The PDK used here is ASAP7 with modified .lib files: the timing, capacitance and power values were changed, while the .lef, .gds and wire RC files are unchanged. All results below are for the modified .lib, and differ from what the original PDK gives.

--- config.mk ---
export PLATFORM = asap7
export DESIGN_NAME = bin_to_bcd_flat
export DESIGN_NICKNAME = d
export VERILOG_FILES = /design/src/rtl/bin_to_bcd_pkg.sv /design/src/rtl/bin_to_bcd_if.sv /design/src/rtl/bin_to_bcd_digit_adjust.sv /design/src/rtl/bin_to_bcd.sv /design/src/flat_wrapper.sv
export SDC_FILE = /design/constraint.sdc
export NUM_CORES = 1
export LEC_CHECK = 0
export BC_NLDM_LIB_FILES = /design/modified/asap7sc7p5t_AO_RVT_FF_nldm_211120.lib /design/modified/asap7sc7p5t_INVBUF_RVT_FF_nldm_220122.lib /design/modified/asap7sc7p5t_OA_RVT_FF_nldm_211120.lib /design/modified/asap7sc7p5t_SIMPLE_RVT_FF_nldm_211120.lib /design/modified/asap7sc7p5t_SEQ_RVT_FF_nldm_220123.lib
export CORE_MARGIN = 1.5
export CORE_UTILIZATION = 55
export CORNER = BC
export CTS_CLUSTER_DIAMETER = 30
export DETAILED_ROUTE_END_ITERATION = 6
export DONT_BUFFER_PORTS = 1
export PLACE_DENSITY = 0.82
export SYNTH_ARGS = -nofsm -noshare
export SYNTH_HDL_FRONTEND = slang
export SYNTH_SLANG_ARGS = --single-unit
--- constraint.sdc ---
# times in ps, capacitances in fF
create_clock -name clk -period 705 [get_ports clk]
set_input_delay 0 -clock clk [delete_from_list [all_inputs] [get_ports clk]]
set_output_delay 0 -clock clk [all_outputs]
set_load 5 [all_outputs]
--- src/rtl/bin_to_bcd_pkg.sv ---
// Shared definitions for the binary-to-BCD converter.
// Latency: n/a (types, constants and a helper function only).
// Backpressure: n/a.
//
// Contents: default WIDTH/DIGITS, the BLANK nibble shown on overflow,
// the converter state encoding and the per-digit add-3 helper.
package bin_to_bcd_pkg;

    localparam int DEF_WIDTH  = 14;
    localparam int DEF_DIGITS = 4;

    // Nibble value the 7-segment stage renders as all segments off.
    localparam logic [3:0] BLANK = 4'hF;

    typedef enum logic {
        IDLE  = 1'b0,
        SHIFT = 1'b1
    } state_t;

    // Double-dabble correction: a digit of 5 or more would exceed 9 after
    // the next doubling, so pre-add 3 to make it carry into the next nibble.
    function automatic logic [3:0] add3_if_ge5(input logic [3:0] d);
        return (d >= 4'd5) ? (d + 4'd3) : d;
    endfunction

endpackage

--- src/rtl/bin_to_bcd_if.sv ---
// Request/result bundle between a requester and the binary-to-BCD converter.
// Latency: n/a (wiring only).
// Backpressure: none; start is only honoured while busy is low.
//
// Signals: number/start (request), busy/done/bcd/ovf (status and result).
// Modports: master = requester side, slave = converter side.
interface bin_to_bcd_if
    import bin_to_bcd_pkg::*;
#(
    parameter int WIDTH  = DEF_WIDTH,
    parameter int DIGITS = DEF_DIGITS
);
    logic [WIDTH-1:0]    number;
    logic                start;
    logic                busy;
    logic                done;
    logic [4*DIGITS-1:0] bcd;
    logic                ovf;

    modport master (
        output number,
        output start,
        input  busy,
        input  done,
        input  bcd,
        input  ovf
    );

    modport slave (
        input  number,
        input  start,
        output busy,
        output done,
        output bcd,
        output ovf
    );
endinterface

--- src/rtl/bin_to_bcd_digit_adjust.sv ---
// Single BCD digit correction step for the shift-add-3 converter.
// Latency: combinational, zero cycles.
// Backpressure: none.
//
// Ports: din (scratch digit before shift), dout (digit, +3 if din >= 5).
module bcd_digit_adjust
    import bin_to_bcd_pkg::*;
(
    input  logic [3:0] din,
    output logic [3:0] dout
);
    assign dout = add3_if_ge5(din);
endmodule

--- src/rtl/bin_to_bcd.sv ---
// Sequential double-dabble binary-to-BCD converter, one bit per clock.
// Latency: done pulses WIDTH edges after start is sampled; one result per WIDTH+1 cycles.
// Backpressure: start is ignored while busy; no request queuing.
//
// Ports: clk, reset (async, active high), io (slave modport):
//   number/start in; busy, done (1-cycle pulse), bcd (digit 0 in [3:0]), ovf out.
// Values above 10^DIGITS-1 show every nibble as BLANK with ovf set.
module bin_to_bcd
    import bin_to_bcd_pkg::*;
#(
    parameter int WIDTH  = DEF_WIDTH,
    parameter int DIGITS = DEF_DIGITS
)(
    input  logic         clk,
    input  logic         reset,
    bin_to_bcd_if.slave  io
);
    // One spare digit above the displayed ones catches overflow.
    localparam int SW = 4*DIGITS + 4;
    localparam int CW = $clog2(WIDTH + 1);

    state_t              state, state_nxt;
    logic [WIDTH-1:0]    bin_q, bin_nxt;
    logic [SW-1:0]       scr_q, scr_nxt, scr_adj;
    logic [CW-1:0]       cnt_q, cnt_nxt;
    logic [4*DIGITS-1:0] bcd_q, bcd_nxt;
    logic                ovf_q, ovf_nxt;
    logic                done_q, done_nxt;

    // Correct every scratch digit, including the overflow digit.
    for (genvar i = 0; i < DIGITS + 1; i++) begin : g_adj
        bcd_digit_adjust u_adj (
            .din  (scr_q[4*i +: 4]),
            .dout (scr_adj[4*i +: 4])
        );
    end

    always_comb begin
        state_nxt = state;
        bin_nxt   = bin_q;
        scr_nxt   = scr_q;
        cnt_nxt   = cnt_q;
        bcd_nxt   = bcd_q;
        ovf_nxt   = ovf_q;
        done_nxt  = 1'b0;

        case (state)
            IDLE: begin
                if (io.start) begin
                    bin_nxt   = io.number;
                    scr_nxt   = '0;
                    cnt_nxt   = CW'(WIDTH);
                    state_nxt = SHIFT;
                end
            end
            SHIFT: begin
                {scr_nxt, bin_nxt} = {scr_adj, bin_q} << 1;
                cnt_nxt = cnt_q - 1'b1;
                if (cnt_q == CW'(1)) begin
                    state_nxt = IDLE;
                    done_nxt  = 1'b1;
                    // All lower digits are valid 0..9 after the last shift,
                    // so the value exceeds 10^DIGITS-1 exactly when the
                    // spare top digit is non-zero.
                    if (scr_nxt[SW-1 -: 4] != 4'd0) begin
                        ovf_nxt = 1'b1;
                        bcd_nxt = {DIGITS{BLANK}};
                    end else begin
                        ovf_nxt = 1'b0;
                        bcd_nxt = scr_nxt[4*DIGITS-1:0];
                    end
                end
            end
            default: state_nxt = IDLE;
        endcase
    end

    always_ff @(posedge clk or posedge reset) begin
        if (reset) begin
            state  <= IDLE;
            bin_q  <= '0;
            scr_q  <= '0;
            cnt_q  <= '0;
            bcd_q  <= '0;
            ovf_q  <= 1'b0;
            done_q <= 1'b0;
        end else begin
            state  <= state_nxt;
            bin_q  <= bin_nxt;
            scr_q  <= scr_nxt;
            cnt_q  <= cnt_nxt;
            bcd_q  <= bcd_nxt;
            ovf_q  <= ovf_nxt;
            done_q <= done_nxt;
        end
    end

    assign io.busy = (state == SHIFT);
    assign io.done = done_q;
    assign io.bcd  = bcd_q;
    assign io.ovf  = ovf_q;

endmodule

--- src/flat_wrapper.sv ---
// flat-port wrapper written by rule: the top's interface ports become plain ports
module bin_to_bcd_flat import bin_to_bcd_pkg::*;
#(
    parameter int WIDTH  = DEF_WIDTH,
    parameter int DIGITS = DEF_DIGITS
)
  (clk, reset, io_number, io_start, io_busy, io_done, io_bcd, io_ovf);
  bin_to_bcd_if #(.WIDTH(WIDTH), .DIGITS(DIGITS)) io_i ();
  input  logic clk;
  input  logic reset;
  input wire logic [$bits(io_i.number)-1:0] io_number;
  input wire logic [$bits(io_i.start)-1:0] io_start;
  output wire logic [$bits(io_i.busy)-1:0] io_busy;
  output wire logic [$bits(io_i.done)-1:0] io_done;
  output wire logic [$bits(io_i.bcd)-1:0] io_bcd;
  output wire logic [$bits(io_i.ovf)-1:0] io_ovf;
  assign io_i.number = io_number;
  assign io_i.start = io_start;
  assign io_busy = io_i.busy;
  assign io_done = io_i.done;
  assign io_bcd = io_i.bcd;
  assign io_ovf = io_i.ovf;
  bin_to_bcd #(.WIDTH(WIDTH), .DIGITS(DIGITS)) u_core (.clk(clk), .reset(reset), .io(io_i));
endmodule
--- asap7_excerpts/config.mk ---
# From asap7/config.mk (excerpt)
# A value set with ?= is a default, which the design's own settings replace.
export DONT_USE_CELLS          = *x1p*_ASAP7* *xp*_ASAP7*
export DONT_USE_CELLS          += SDF* ICG*
export IO_PLACER_H             ?= M4
export IO_PLACER_V             ?= M5
export PLACE_DENSITY ?= 0.60
export MIN_ROUTING_LAYER       ?= M2
export MIN_CLK_ROUTING_LAYER   ?= M4
export MAX_ROUTING_LAYER       ?= M7
--- asap7_excerpts/tech.lef ---
# From asap7/lef/asap7_tech_1x_201209.lef (excerpt)
LAYER M1
  TYPE ROUTING ;
  DIRECTION VERTICAL ;
  PITCH 0.036 ;
  WIDTH 0.018 ;
END M1
LAYER M2
  TYPE ROUTING ;
  DIRECTION HORIZONTAL ;
  WIDTH 0.018 ;
  PITCH 0.045 0.036 ;
END M2
LAYER M3
  TYPE ROUTING ;
  DIRECTION VERTICAL ;
  PITCH 0.036 ;
  WIDTH 0.018 ;
END M3
LAYER M4
  TYPE ROUTING ;
  DIRECTION HORIZONTAL ;
  PITCH 0.048 ;
  WIDTH 0.024 ;
END M4
LAYER M5
  TYPE ROUTING ;
  DIRECTION VERTICAL ;
  PITCH 0.048 ;
  WIDTH 0.024 ;
END M5
LAYER M6
  TYPE ROUTING ;
  DIRECTION HORIZONTAL ;
  PITCH 0.064 ;
  WIDTH 0.032 ;
END M6
LAYER M7
  TYPE ROUTING ;
  DIRECTION VERTICAL ;
  PITCH 0.064 ;
  WIDTH 0.032 ;
  TYPE ROUTING ;
  DIRECTION VERTICAL ;
END M7
# From asap7/lef/asap7sc7p5t_28_R_1x_220121a.lef (excerpt)
SITE asap7sc7p5t
  CLASS CORE ;
  SIZE 0.054 BY 0.270 ;
END asap7sc7p5t
--- asap7_excerpts/setRC.tcl ---
# From asap7/setRC.tcl (excerpt)
# Resistance in kohm and capacitance in fF, per um of wire. Final timing uses extracted values instead.
set_layer_rc -layer M2 -resistance 4.62311E-02 -capacitance 1.84542E-01
set_layer_rc -layer M3 -resistance 3.63251E-02 -capacitance 1.53955E-01
set_layer_rc -layer M4 -resistance 2.03083E-02 -capacitance 1.89434E-01
set_layer_rc -layer M5 -resistance 1.93005E-02 -capacitance 1.71593E-01
set_layer_rc -layer M6 -resistance 1.18619E-02 -capacitance 1.76146E-01
set_layer_rc -layer M7 -resistance 1.25311E-02 -capacitance 1.47030E-01
set_wire_rc -signal -resistance 3.23151E-02 -capacitance 1.73323E-01
set_wire_rc -clock -resistance 5.13971E-02 -capacitance 1.44549E-01
--- asap7_excerpts/modified/cells.lib ---
/* modified .lib: these are not the original PDK's values */
/* Excerpt of the modified library that the flow read. Cells: for some kinds of gate, the type with
   the most total area after synthesis of the first run. It also covers part of the worst setup path
   after layout of the first run. Some of that path's arcs have their delay table, with only the
   index points near the path's slews and loads. Of an arc's conditions, only those that set its
   delay on the path are kept. Further tables are examples, with their first few index points only.
   All files have the units and conditions of the first. Other cells, attributes and tables are
   omitted. */
/* /design/modified/asap7sc7p5t_AO_RVT_FF_nldm_211120.lib (modified) */
library (asap7sc7p5t_AO_RVT_FF_nldm_211120) {
  delay_model : table_lookup;
  capacitive_load_unit (1,ff);
  leakage_power_unit : "1pW";
  time_unit : "1ps";
  voltage_unit : "1V";
  input_threshold_pct_fall : 50;
  input_threshold_pct_rise : 50;
  nom_voltage : 0.77;
  output_threshold_pct_fall : 50;
  output_threshold_pct_rise : 50;
  slew_lower_threshold_pct_fall : 10;
  slew_lower_threshold_pct_rise : 10;
  slew_upper_threshold_pct_fall : 90;
  slew_upper_threshold_pct_rise : 90;
  lu_table_template (delay_template_7x7_x1) {
    variable_1 : input_net_transition;
    variable_2 : total_output_net_capacitance;
  }
  cell (AO21x1_ASAP7_75t_R) {
    area : 0.08748;
    leakage_power () {
      value : 58.2307;
    }
    pin (Y) {
      direction : output;
      function : "(A1 * A2) + (B)";
      max_capacitance : 46.08;
      timing () {
        related_pin : "A1";
        timing_sense : positive_unate;
        timing_type : combinational;
        cell_rise (delay_template_7x7_x1) {
          index_1 ("5, 10, 20");
          index_2 ("0.72, 1.44");
          values ( \
            "11.198, 13.2638", \
            "11.9953, 14.0645", \
            "13.3155, 15.4225" \
          );
        }
      }
    }
    pin (A1) {
      direction : input;
      capacitance : 0.440206;
    }
    pin (A2) {
      direction : input;
      capacitance : 0.450263;
    }
    pin (B) {
      direction : input;
      capacitance : 0.450469;
    }
  }
}
/* /design/modified/asap7sc7p5t_INVBUF_RVT_FF_nldm_220122.lib (modified) */
library (asap7sc7p5t_INVBUF_RVT_FF_nldm_211120) {
  lu_table_template (delay_template_7x7_x1) {
    variable_1 : input_net_transition;
    variable_2 : total_output_net_capacitance;
  }
  cell (BUFx2_ASAP7_75t_R) {
    area : 0.0729;
    leakage_power () {
      value : 50.4476;
    }
    pin (Y) {
      direction : output;
      function : "A";
      max_capacitance : 92.16;
    }
    pin (A) {
      direction : input;
      capacitance : 0.392389;
    }
  }
  cell (BUFx3_ASAP7_75t_R) {
    area : 0.08748;
    pin (Y) {
      direction : output;
      function : "A";
      max_capacitance : 92.16;
      timing () {
        related_pin : "A";
        timing_sense : positive_unate;
        timing_type : combinational;
        cell_fall (delay_template_7x7_x1) {
          index_1 ("20, 40");
          index_2 ("11.52, 23.04, 46.08");
          values ( \
            "35.8916, 48.4256, 73.1083", \
            "42.6913, 55.2847, 79.9804" \
          );
        }
      }
    }
    pin (A) {
      direction : input;
      capacitance : 0.471589;
    }
  }
  cell (INVx1_ASAP7_75t_R) {
    area : 0.04374;
    leakage_power () {
      value : 14.6773;
    }
    pin (Y) {
      direction : output;
      function : "!A";
      max_capacitance : 46.08;
      timing () {
        related_pin : "A";
        timing_sense : negative_unate;
        timing_type : combinational;
        cell_rise (delay_template_7x7_x1) {
          index_1 ("5, 10");
          index_2 ("0.72, 1.44");
          values ( \
            "8.28838, 11.4399", \
            "10.647, 14.1236" \
          );
        }
      }
    }
    pin (A) {
      direction : input;
      capacitance : 0.642693;
    }
  }
}
/* /design/modified/asap7sc7p5t_OA_RVT_FF_nldm_211120.lib (modified) */
library (asap7sc7p5t_OA_RVT_FF_nldm_211120) {
  lu_table_template (delay_template_7x7_x1) {
    variable_1 : input_net_transition;
    variable_2 : total_output_net_capacitance;
  }
  power_lut_template (power_template_7x7_x1) {
    variable_1 : input_transition_time;
    variable_2 : total_output_net_capacitance;
  }
  cell (OA211x2_ASAP7_75t_R) {
    area : 0.11664;
    leakage_power () {
      value : 47.2441;
    }
    pin (Y) {
      direction : output;
      function : "(A1 * B * C) + (A2 * B * C)";
      max_capacitance : 92.16;
      internal_power () {
        related_pin : "C";
        when : "(!A1 * A2 * B)";
        rise_power (power_template_7x7_x1) {
          index_1 ("5, 10, 20");
          index_2 ("1.44, 2.88, 5.76");
          values ( \
            "0.208009, 0.213447, 0.221816", \
            "0.20608, 0.211334, 0.219776", \
            "0.203686, 0.208124, 0.210713" \
          );
        }
      }
    }
    pin (A1) {
      direction : input;
      capacitance : 0.492461;
    }
    pin (A2) {
      direction : input;
      capacitance : 0.519081;
    }
    pin (B) {
      direction : input;
      capacitance : 0.397685;
    }
    pin (C) {
      direction : input;
      capacitance : 0.407008;
    }
  }
  cell (OA22x2_ASAP7_75t_R) {
    area : 0.1458;
    pin (Y) {
      direction : output;
      function : "(A1 * B1) + (A1 * B2) + (A2 * B1) + (A2 * B2)";
      max_capacitance : 92.16;
      timing () {
        related_pin : "B2";
        timing_sense : positive_unate;
        timing_type : combinational;
        when : "(A1 * A2 * !B1)";
        cell_fall (delay_template_7x7_x1) {
          index_1 ("40, 80, 160");
          index_2 ("1.44, 2.88");
          values ( \
            "38.4538, 41.8758", \
            "48.7558, 52.3408", \
            "63.558, 67.5068" \
          );
        }
      }
    }
    pin (A1) {
      direction : input;
      capacitance : 0.555841;
    }
    pin (A2) {
      direction : input;
      capacitance : 0.591128;
    }
    pin (B1) {
      direction : input;
      capacitance : 0.512515;
    }
    pin (B2) {
      direction : input;
      capacitance : 0.562567;
    }
  }
}
/* /design/modified/asap7sc7p5t_SIMPLE_RVT_FF_nldm_211120.lib (modified) */
library (asap7sc7p5t_SIMPLE_RVT_FF_nldm_250407) {
  lu_table_template (delay_template_7x7) {
    variable_1 : input_net_transition;
    variable_2 : total_output_net_capacitance;
  }
  power_lut_template (power_template_7x7) {
    variable_1 : input_transition_time;
    variable_2 : total_output_net_capacitance;
  }
  cell (AND3x1_ASAP7_75t_R) {
    area : 0.08748;
    cell_leakage_power : 51.5858;
    leakage_power () {
      value : 51.5858;
    }
    pin (Y) {
      direction : output;
      function : "(A * B * C)";
      max_capacitance : 46.08;
      timing () {
        related_pin : "A";
        timing_sense : positive_unate;
        timing_type : combinational;
        cell_rise (delay_template_7x7) {
          index_1 ("5, 10");
          index_2 ("0.72, 1.44, 2.88");
          values ( \
            "17.4775, 20.318, 25.1684", \
            "18.8708, 21.6956, 26.5384" \
          );
        }
      }
    }
    pin (A) {
      direction : input;
      capacitance : 0.483458;
    }
    pin (B) {
      direction : input;
      capacitance : 0.453211;
    }
    pin (C) {
      direction : input;
      capacitance : 0.477609;
    }
  }
  cell (NAND2x1_ASAP7_75t_R) {
    area : 0.08748;
    cell_leakage_power : 37.9719;
    leakage_power () {
      value : 37.9719;
    }
    pin (Y) {
      direction : output;
      function : "(!A) + (!B)";
      max_capacitance : 46.08;
      timing () {
        related_pin : "A";
        timing_sense : negative_unate;
        timing_type : combinational;
        cell_rise (delay_template_7x7) {
          index_1 ("5, 10, 20");
          index_2 ("0.72, 1.44");
          values ( \
            "8.45288, 10.6353", \
            "10.2394, 12.4349", \
            "13.4008, 16.0131" \
          );
        }
      }
      internal_power () {
        related_pin : "B";
        rise_power (power_template_7x7) {
          index_1 ("5, 10, 20");
          index_2 ("0.72, 1.44");
          values ( \
            "0.196834, 0.215203", \
            "0.179524, 0.195461", \
            "0.173405, 0.182939" \
          );
        }
      }
    }
    pin (A) {
      direction : input;
      capacitance : 0.873974;
    }
    pin (B) {
      direction : input;
      capacitance : 0.875246;
    }
  }
  cell (NOR2x1_ASAP7_75t_R) {
    area : 0.08748;
    cell_leakage_power : 27.9825;
    leakage_power () {
      value : 27.9825;
    }
    pin (Y) {
      direction : output;
      function : "(!A * !B)";
      max_capacitance : 46.08;
      timing () {
        related_pin : "A";
        timing_sense : negative_unate;
        timing_type : combinational;
        cell_rise (delay_template_7x7) {
          index_1 ("5, 10, 20");
          index_2 ("0.72, 1.44, 2.88");
          values ( \
            "10.9144, 13.9532, 19.8966", \
            "12.8749, 16.0107, 21.9838", \
            "15.4006, 19.1393, 25.7764" \
          );
        }
      }
    }
    pin (A) {
      direction : input;
      capacitance : 0.893341;
    }
    pin (B) {
      direction : input;
      capacitance : 0.905436;
    }
  }
  cell (OR2x2_ASAP7_75t_R) {
    area : 0.08748;
    pin (Y) {
      direction : output;
      function : "(A) + (B)";
      max_capacitance : 92.16;
      timing () {
        related_pin : "A";
        timing_sense : positive_unate;
        timing_type : combinational;
        cell_fall (delay_template_7x7) {
          index_1 ("20, 40, 80, 160");
          index_2 ("5.76, 11.52");
          values ( \
            "43.3471, 55.1405", \
            "49.2697, 61.1895", \
            "57.8097, 69.9666", \
            "70.1363, 82.6012" \
          );
        }
      }
    }
    pin (A) {
      direction : input;
      capacitance : 0.510966;
    }
    pin (B) {
      direction : input;
      capacitance : 0.509117;
    }
  }
  cell (OR3x1_ASAP7_75t_R) {
    area : 0.08748;
    cell_leakage_power : 51.6928;
    leakage_power () {
      value : 51.6928;
    }
    pin (Y) {
      direction : output;
      function : "(A) + (B) + (C)";
      max_capacitance : 46.08;
    }
    pin (A) {
      direction : input;
      capacitance : 0.581789;
    }
    pin (B) {
      direction : input;
      capacitance : 0.545736;
    }
    pin (C) {
      direction : input;
      capacitance : 0.575179;
    }
  }
  cell (OR5x1_ASAP7_75t_R) {
    area : 0.11664;
    pin (Y) {
      direction : output;
      function : "(A) + (B) + (C) + (D) + (E)";
      max_capacitance : 46.08;
      timing () {
        related_pin : "A";
        timing_sense : positive_unate;
        timing_type : combinational;
        cell_fall (delay_template_7x7) {
          index_1 ("80, 160");
          index_2 ("2.88, 5.76, 11.52, 23.04");
          values ( \
            "80.1429, 94.2358, 118.779, 163.557", \
            "98.9104, 112.833, 137.164, 182.381" \
          );
        }
      }
    }
    pin (A) {
      direction : input;
      capacitance : 0.504933;
    }
    pin (B) {
      direction : input;
      capacitance : 0.465005;
    }
    pin (C) {
      direction : input;
      capacitance : 0.463222;
    }
    pin (D) {
      direction : input;
      capacitance : 0.463583;
    }
    pin (E) {
      direction : input;
      capacitance : 0.499868;
    }
  }
  cell (TIEHIx1_ASAP7_75t_R) {
    area : 0.04374;
    cell_leakage_power : 0.406478;
    leakage_power () {
      value : 0.406478;
    }
    pin (H) {
      direction : output;
      function : "1";
    }
  }
  cell (XNOR2x2_ASAP7_75t_R) {
    area : 0.16038;
    cell_leakage_power : 69.4643;
    leakage_power () {
      value : 69.4643;
    }
    pin (Y) {
      direction : output;
      function : "(A * B) + (!A * !B)";
      max_capacitance : 92.16;
      timing () {
        related_pin : "A";
        timing_sense : non_unate;
        timing_type : combinational;
        cell_rise (delay_template_7x7) {
          index_1 ("5, 10");
          index_2 ("1.44, 2.88");
          values ( \
            "29.6515, 32.8939", \
            "31.3037, 34.5538" \
          );
        }
      }
    }
    pin (A) {
      direction : input;
      capacitance : 0.714278;
    }
    pin (B) {
      direction : input;
      capacitance : 0.669464;
    }
  }
}
/* /design/modified/asap7sc7p5t_SEQ_RVT_FF_nldm_220123.lib (modified) */
library (asap7sc7p5t_SEQ_RVT_FF_nldm_220123) {
  lu_table_template (delay_template_7x7) {
    variable_1 : input_net_transition;
    variable_2 : total_output_net_capacitance;
  }
  power_lut_template (passive_power_template_7x1) {
    variable_1 : input_transition_time;
  }
  cell (DFFASRHQNx1_ASAP7_75t_R) {
    area : 0.37908;
    leakage_power () {
      value : 81.9885;
    }
    pin (QN) {
      direction : output;
      function : "IQN";
      max_capacitance : 46.08;
      timing () {
        related_pin : "CLK";
        timing_sense : non_unate;
        timing_type : rising_edge;
        cell_fall (delay_template_7x7) {
          index_1 ("20, 40");
          index_2 ("0.72, 1.44");
          values ( \
            "60.8766, 66.7131", \
            "67.0603, 72.8918" \
          );
        }
      }
    }
    pin (CLK) {
      direction : input;
      capacitance : 0.347175;
      internal_power () {
        when : "(!D * !RESETN * !SETN * !QN)";
        rise_power (passive_power_template_7x1) {
          index_1 ("5, 10, 20");
          values ( \
            "0.25422, 0.250542, 0.246979" \
          );
        }
      }
    }
    pin (D) {
      direction : input;
      capacitance : 0.430166;
    }
    pin (RESETN) {
      direction : input;
      capacitance : 0.554007;
    }
    pin (SETN) {
      direction : input;
      capacitance : 0.803477;
    }
    ff (IQN,IQNN) {
      clear : "!SETN";
      clocked_on : "CLK";
      next_state : "!D";
      preset : "!RESETN";
    }
  }
}
# results with the modified .lib
Use of the excerpt's cells after synthesis of the first run

Instances and area:

| cell                          | count | area of all instances (µm²) |
|---|---|---|
| DFFASRHQNx1                   | 57    | 21.608 |
| NAND2x1                       | 34    | 2.974 |
| OA211x2                       | 21    | 2.449 |
| AO21x1                        | 23    | 2.012 |
| INVx1                         | 38    | 1.662 |
| OA22x2                        | 11    | 1.604 |
| BUFx2                         | 19    | 1.385 |
| AND3x1                        | 15    | 1.312 |
| OR3x1                         | 10    | 0.875 |
| XNOR2x2                       | 4     | 0.642 |
| BUFx3                         | 4     | 0.350 |
| NOR2x1                        | 4     | 0.350 |
| OR2x2                         | 4     | 0.350 |
| OR5x1                         | 1     | 0.117 |
| TIEHIx1                       | 1     | 0.044 |
| types not in the excerpt (12) | 61    | 7.800 |
| total                         | 307   | 45.533 |

Slew, load and delay along the final worst setup path of the first run

With extracted wires. A load is pins plus wire; the timer also models wire resistance, so a delay can differ from the table's value at that load.

Path kind: flip-flop to flip-flop
Clock arrival at the launching flip-flop: 53.6 ps

Arc by arc:

| cell        | timing arc | edges        | wire delay to the input (ps) | input transition (ps) | fanout | load capacitance (fF) | cell delay (ps) |
|---|---|---|---|---|---|---|---|
| DFFASRHQNx1 | CLK -> QN  | rise -> fall | 0.0                          | 20.9                  | 2      | 1.21                  | 65.1 |
| BUFx3       | A -> Y     | fall -> fall | 0.1                          | 26.0                  | 48     | 35.22                 | 61.0 |
| OR5x1       | A -> Y     | fall -> fall | 3.0                          | 92.0                  | 10     | 6.68                  | 100.3 |
| OR2x2       | A -> Y     | fall -> fall | 1.5                          | 71.5                  | 8      | 8.32                  | 60.8 |
| OA22x2      | B2 -> Y    | fall -> fall | 0.8                          | 44.6                  | 1      | 0.46                  | 37.3 |

Data arrival time: 383.5 ps
Required time: 754.6 ps
Setup slack: 371.1 ps

# results with the modified .lib
==> flow_summary.json, run 1 <==
{
  "synth-seq-area-share": 0.4745,
  "drt_iter0_drc": 124,
  "grt_max_degree": 58,
  "status": "complete, no violations",
  "ys_warn_count": 1,
  "cp_max_fo": 48,
  "cts_tree": "done",
  "die_area_um2": 146.4,
  "layout.nets": 413,
  "yosysTopAreaCell": "DFFASRHQNx1",
  "design.core.area_um2": 80.83,
  "die_h_um": 12.10,
  "finalSetupViolations": 0,
  "clock_path_buffers": 2,
  "synthTopCellsByCount": "DFFASRHQNx1, INVx1, NAND2x1, AO21x1, OA211x2",
  "dr_wl_m3_um": 412,
  "fin_setup_tns_ps": 0,
  "async_flop_share": 1.000,
  "yosysMostFrequentCell": "DFFASRHQNx1",
  "required_ps": 755,
  "clock_latency_ps": 54,
  "dpl.hpwl_um": 506.1,
  "start_util": 0.5633,
  "p_leak_nw": 12.63,
  "area_growth_pct": 15.05,
  "fin_crit_sh": 0.4736,
  "drive_gt1_frac": 0.3166,
  "finalWirelength_um": 804,
  "worstMarginPinSlew_ps": 183.0,
  "ys_types": 27,
  "rsz0062_at_grt": "false",
  "drv_cap": 0,
  "utilization": 0.6481,
  "syn_avg_cell_area_um2": 0.1483,
  "hp-class": "input port to flop",
  "m4_length_um": 95,
  "cts_resized": 0,
  "hold_violations": 0,
  "place_inst": 404,
  "vdd_drop_max_v": 0.002770,
  "cts.clk_slew.worst_paths_ps": 22,
  "ys.flop_type": "DFFASRHQNx1",
  "dieWidth_um": 12.10,
  "skew_ps": 3.642,
  "gr-total-overflow": 0,
  "end_kind": "flop",
  "synth-seq-cells": 57,
  "finalMaxSlewViolations": 0,
  "synth_area_um2": 45.53,
  "remaining_drc_errors": 0,
  "grt_first_pass_wirelength_um": 1332,
  "synthCells": 307,
  "vias": 3079,
  "via_per_inst": 6.636,
  "wl_per_cell_um": 1.733,
  "n_antenna_cell": 0,
  "htreeDepth": 3,
  "critPathLaunchType": "flop",
  "gp_congestion": 0.5242,
  "synth_top_area_share": 0.4745,
  "io_pins": 36,
  "cts_buffers": 9,
  "max_freq_mhz": 2995,
  "clock-sinks": 57,
  "m2_length_um": 272,
  "period_needed_ps": 333.9,
  "routed.top_layer": "M5",
  "critPathArrivalTime_ps": 383,
  "io_buffers": 0,
  "synth.area.top_cells": "DFFASRHQNx1, NAND2x1, OA211x2, AO21x1, AOI21x1",
  "track_usage": 0.06838,
  "finalPower_mw": 0.5515,
  "p_per_area_mw_per_mm2": 10530,
  "detail-route-antenna-nets": 0,
  "num_rows": 33,
  "relSlewSlack": 0.4280,
  "clock-root-buffer": "BUFx2",
  "final_cells": 464,
  "crit_type": "flop to flop",
  "grt_pass1_vias": 2824,
  "first_pass_iters": 4
}
## per-stage QoR
step / setup WS, ps / cell area [um^2] / hold slack, ps
after CTS: 372.8 / 52.24 / 0.2392
after global placement: 379.1 / 47.81 / 11.44
after detailed placement: 376.2 / 47.81 / 11.52
after global routing: 364.1 / 52.39 / 2.925
final: 371.1 / 52.39 / 2.643
after floorplan: 452.0 / 47.98 / 12.32
## kinds of logic (layout without fill, tap and decap cells)
logic type             count (synthesis)  count (layout)  synth area share
AO/OA/AOI/OAI                        105             105            0.2735
AND/OR/NAND/NOR                       74              74            0.1467
buffers and inverters                 65             100           0.08678
flip-flops                            57              57            0.4745
XOR/XNOR                               5               5           0.01761
other                                  1              57         0.0009606
## state kept, by name, summed over array words and instances (netlist names)
name,cells
u_core.io.busy,1
u_core.io.ovf,1
u_core.bin_q,14
u_core.scr_q,20
u_core.io.bcd,16
u_core.cnt_q,4
u_core.io.done,1
## power by group
part / switching (mW) / internal, mW
sequential: 0.0520 / 0.154
clock: 0.0306 / 0.0249
combinational: 0.156 / 0.133
total: 0.239 / 0.312
## repair_timing
item,in CTS,in global routing
endpoints found under the hold margin,80,6
setup buffers,0,0
hold buffers,45,2
## critical path, cell delays in order, from the launching register on
cell         delay [ps]
DFFASRHQNx1          65
BUFx3                61
OR5x1               100
OR2x2                61
OA22x2               37
## cell usage in the layout, fill, tap and decap left out, types with 11 or more instances in the layout
| cell type | instances |
|---|---|
| AOI21x1 | 17 |
| BUFx2 | 58 |
| OA211x2 | 21 |
| TIEHIx1 | 57 |
| NAND2x1 | 34 |
| DFFASRHQNx1 | 57 |
| AND3x1 | 15 |
| INVx1 | 37 |
| OA21x2 | 11 |
| OAI21x1 | 15 |
| OA22x2 | 11 |
| AO21x1 | 23 |
## final timing paths
path,start,to,slack [ps],depth (start not counted)
worst max-delay path,u_core.io.busy,u_core.io.ovf,371,4
worst min-delay path,io_start,u_core.scr_q[16],3,3
worst max register to register,u_core.io.busy,u_core.io.ovf,371,4
worst min register to register,u_core.bin_q[4],u_core.bin_q[5],49,1
max in group asynchronous,reset,u_core.scr_q[8],650,4
min in group asynchronous,reset,u_core.bin_q[8],14,4
## per-layer routing
metal	global-route usage	vias up
M7	0	-
M3	0.1379	206
M4	0.02634	26
M5	0.02270	0
M6	0	0
M2	0.1474	1694
M1	-	1153
## area by class of cell
type                       instances  area [um^2]
fill                             380        28.45
sequential                        57        21.61
multi-input combinational        184        19.93
timing repair buffer              49        3.601
tie                               57        2.493
tap                               66        1.925
inverter                          38        1.677
clock buffer                      13        1.152
No activity file was read; power rests on OpenSTA's default activity.
==> run 2: changes to the inputs <==
==> constraint.sdc (replaced) <==
# times in ps, capacitances in fF
create_clock -name clk -period 344 [get_ports clk]
set_input_delay 0 -clock clk [delete_from_list [all_inputs] [get_ports clk]]
set_output_delay 0 -clock clk [all_outputs]
set_load 5 [all_outputs]
# results with the modified .lib
==> run 2 against run 1 <==
- clock power increased to 2.9 times the previous value
- clock skew grew 0.23 ps
- global-route usage barely moved
- critical path depth down 1
- sequential power up 100%
- largest power group unchanged
- register-to-register slack lost 330 ps
- final area grew 1.8%
- setup slack lost 330 ps
- core utilization rose by 1.1 points
==> flow_summary.json, run 2 (same netlist as run 1, synthesis figures left out) <==
{
  "status": "complete, no violations",
  "startpoint": "u_core.cnt_q[0]",
  "holdBufCountCts": 48,
  "n_antenna_cell": 0,
  "finish.instance_area_um2": 53.30,
  "design.core.area_um2": 80.83,
  "final_common_cell": "BUFx2",
  "p_leak_nw": 13.15,
  "critPathLaunchType": "flop",
  "crit_type": "flop to flop",
  "clock_latency_ps": 55,
  "p_per_area_mw_per_mm2": 22110,
  "place_inst": 406,
  "vdd_drop_max_v": 0.004805,
  "finalPower_mw": 1.179,
  "period_needed_ps": 299.6,
  "start_util": 0.5633,
  "htreeDepth": 3,
  "multiInputGateArea_um2": 19.93,
  "slowest_delay_ps": 88,
  "drt_iter0_drc": 97,
  "path_buf_inv": 1,
  "cts_tree": "done",
  "relSlewSlack": 0.4377,
  "final-seq-area_um2": 21.61,
  "fin_crit_sh": 0.8710,
  "top_register": "u_core.scr_q",
  "cp_max_fo": 11,
  "r2r_end": "u_core.io.bcd[13]",
  "vias": 3100,
  "io_pins": 36,
  "final_cell_mix": "BUFx2, DFFASRHQNx1, TIEHIx1",
  "hp-class": "input port to flop",
  "final.fill_count": 396,
  "clock-root-buffer": "BUFx2",
  "die_area_um2": 146.4,
  "critPathArrivalTime_ps": 337,
  "skew_ps": 3.869,
  "cts_resized": 0,
  "drive_gt1_frac": 0.3251,
  "cts.clk_slew.worst_paths_ps": 24,
  "end_kind": "flop",
  "grt_max_degree": 58,
  "layout.nets": 417,
  "path_cells": "OR4x2 -> INVx1 -> OA22x2",
  "worstReg2RegStart": "u_core.cnt_q[0]",
  "final_cells": 469,
  "area_growth_pct": 17.07,
  "finalWirelength_um": 798,
  "drv_cap": 0,
  "required_ps": 381,
  "io_buffers": 0,
  "clock_path_buffers": 2,
  "fin_setup_tns_ps": 0,
  "hold_start": "io_number[12]",
  "die_h_um": 12.10,
  "rsz0062_at_grt": "false",
  "hold_violations": 0,
  "dpl.hpwl_um": 538,
  "num_rows": 33,
  "largest_reg_flops": 20,
  "gr-total-overflow": 0,
  "cts_buffers": 9,
  "finalMaxSlewViolations": 0,
  "first_pass_iters": 4,
  "worstMarginPinSlew_ps": 180.0,
  "path_delay_family": "flip-flops",
  "via_per_inst": 6.610,
  "reg2regPathDepth": 3,
  "max_freq_mhz": 3337,
  "track_usage": 0.06847,
  "clock-sinks": 57,
  "gp_congestion": 0.5578,
  "dieWidth_um": 12.10,
  "grt_first_pass_wirelength_um": 1323,
  "remaining_drc_errors": 0,
  "grt_pass1_vias": 2827,
  "whs_path_depth": 6,
  "dpl_cell_area_um2": 47.98,
  "min_delay_worst_endpoint": "u_core.bin_q[12]",
  "finalSetupViolations": 0,
  "detail-route-antenna-nets": 0,
  "wl_per_cell_um": 1.701,
  "slowest_stage": "DFFASRHQNx1",
  "postCtsSetupBuffers": 0,
  "regToRegSetupSlack_ps": 44
}
-- run 2: cell count changes in the layout (fill, tap and decap cells not counted) --
cell | previous run | this run
BUFx12 | 1 | 3
BUFx3 | 2 | 4
BUFx16f | 0 | 1
BUFx2 | 58 | 59
BUFx4f | 1 | 0
-- run 2: report_power, final --
| part | switching, mW | leakage [nW] | internal [mW] |
|---|---|---|---|
| logic | 0.322 | 9.43 | 0.277 |
| clock network | 0.0661 | 0.839 | 0.0917 |
| registers | 0.106 | 2.88 | 0.316 |
| total | 0.494 | 13.1 | 0.684 |
-- run 2: through the flow --
step | worst slack [ps] | utilization | hold WS (ps)
after CTS | 42.81 | 0.6586 | 1.537
after floorplan | 90.98 | - | 12.32
after detailed placement | 44.93 | 0.5936 | 12.55
after global placement | 55.10 | 0.5936 | 11.11
final | 44.37 | 0.6595 | 4.790
after global routing | 34.23 | 0.6595 | 0.6413
-- run 2: layer usage --
metal  up-vias  GRT usage  wire length [um]
M1        1162          -                 -
M2        1710     0.1525               274
M3         207     0.1349               398
M4          21    0.02527               106
M5           0    0.02270                19
M6           0          0                 0
M7           -          0                 0
-- run 2: area by class of cell --
type | count | share of cell area
tie cells | 57 | 0.04677
inverters | 38 | 0.03146
well taps | 66 | 0.03611
multi-input cells | 184 | 0.3739
clock buffers | 14 | 0.03282
flip-flops and latches | 57 | 0.4054
repair buffers | 53 | 0.07358
-- run 2: worst max path at each step --
| stage | to | slack [ps] | cells after the start |
|---|---|---|---|
| 2_1_floorplan | u_core.io.bcd[0] | 91 | 7 |
| 3_3_place_gp | u_core.io.bcd[9] | 55 | 3 |
| 3_5_place_dp | u_core.io.bcd[7] | 45 | 3 |
| 4_1_cts | u_core.io.bcd[13] | 43 | 3 |
| 5_1_grt | u_core.io.bcd[7] | 34 | 3 |
| 6_report | u_core.io.bcd[13] | 44 | 3 |
-- run 2: worst reg2reg max path, delay by kind of cell (launching register included) --
family | cells | stage delay (ps)
DFF | 1 | 88
and+or+nand+nor | 1 | 85
AOI/OAI and AO/OA | 1 | 42
buffers and inverters | 1 | 69
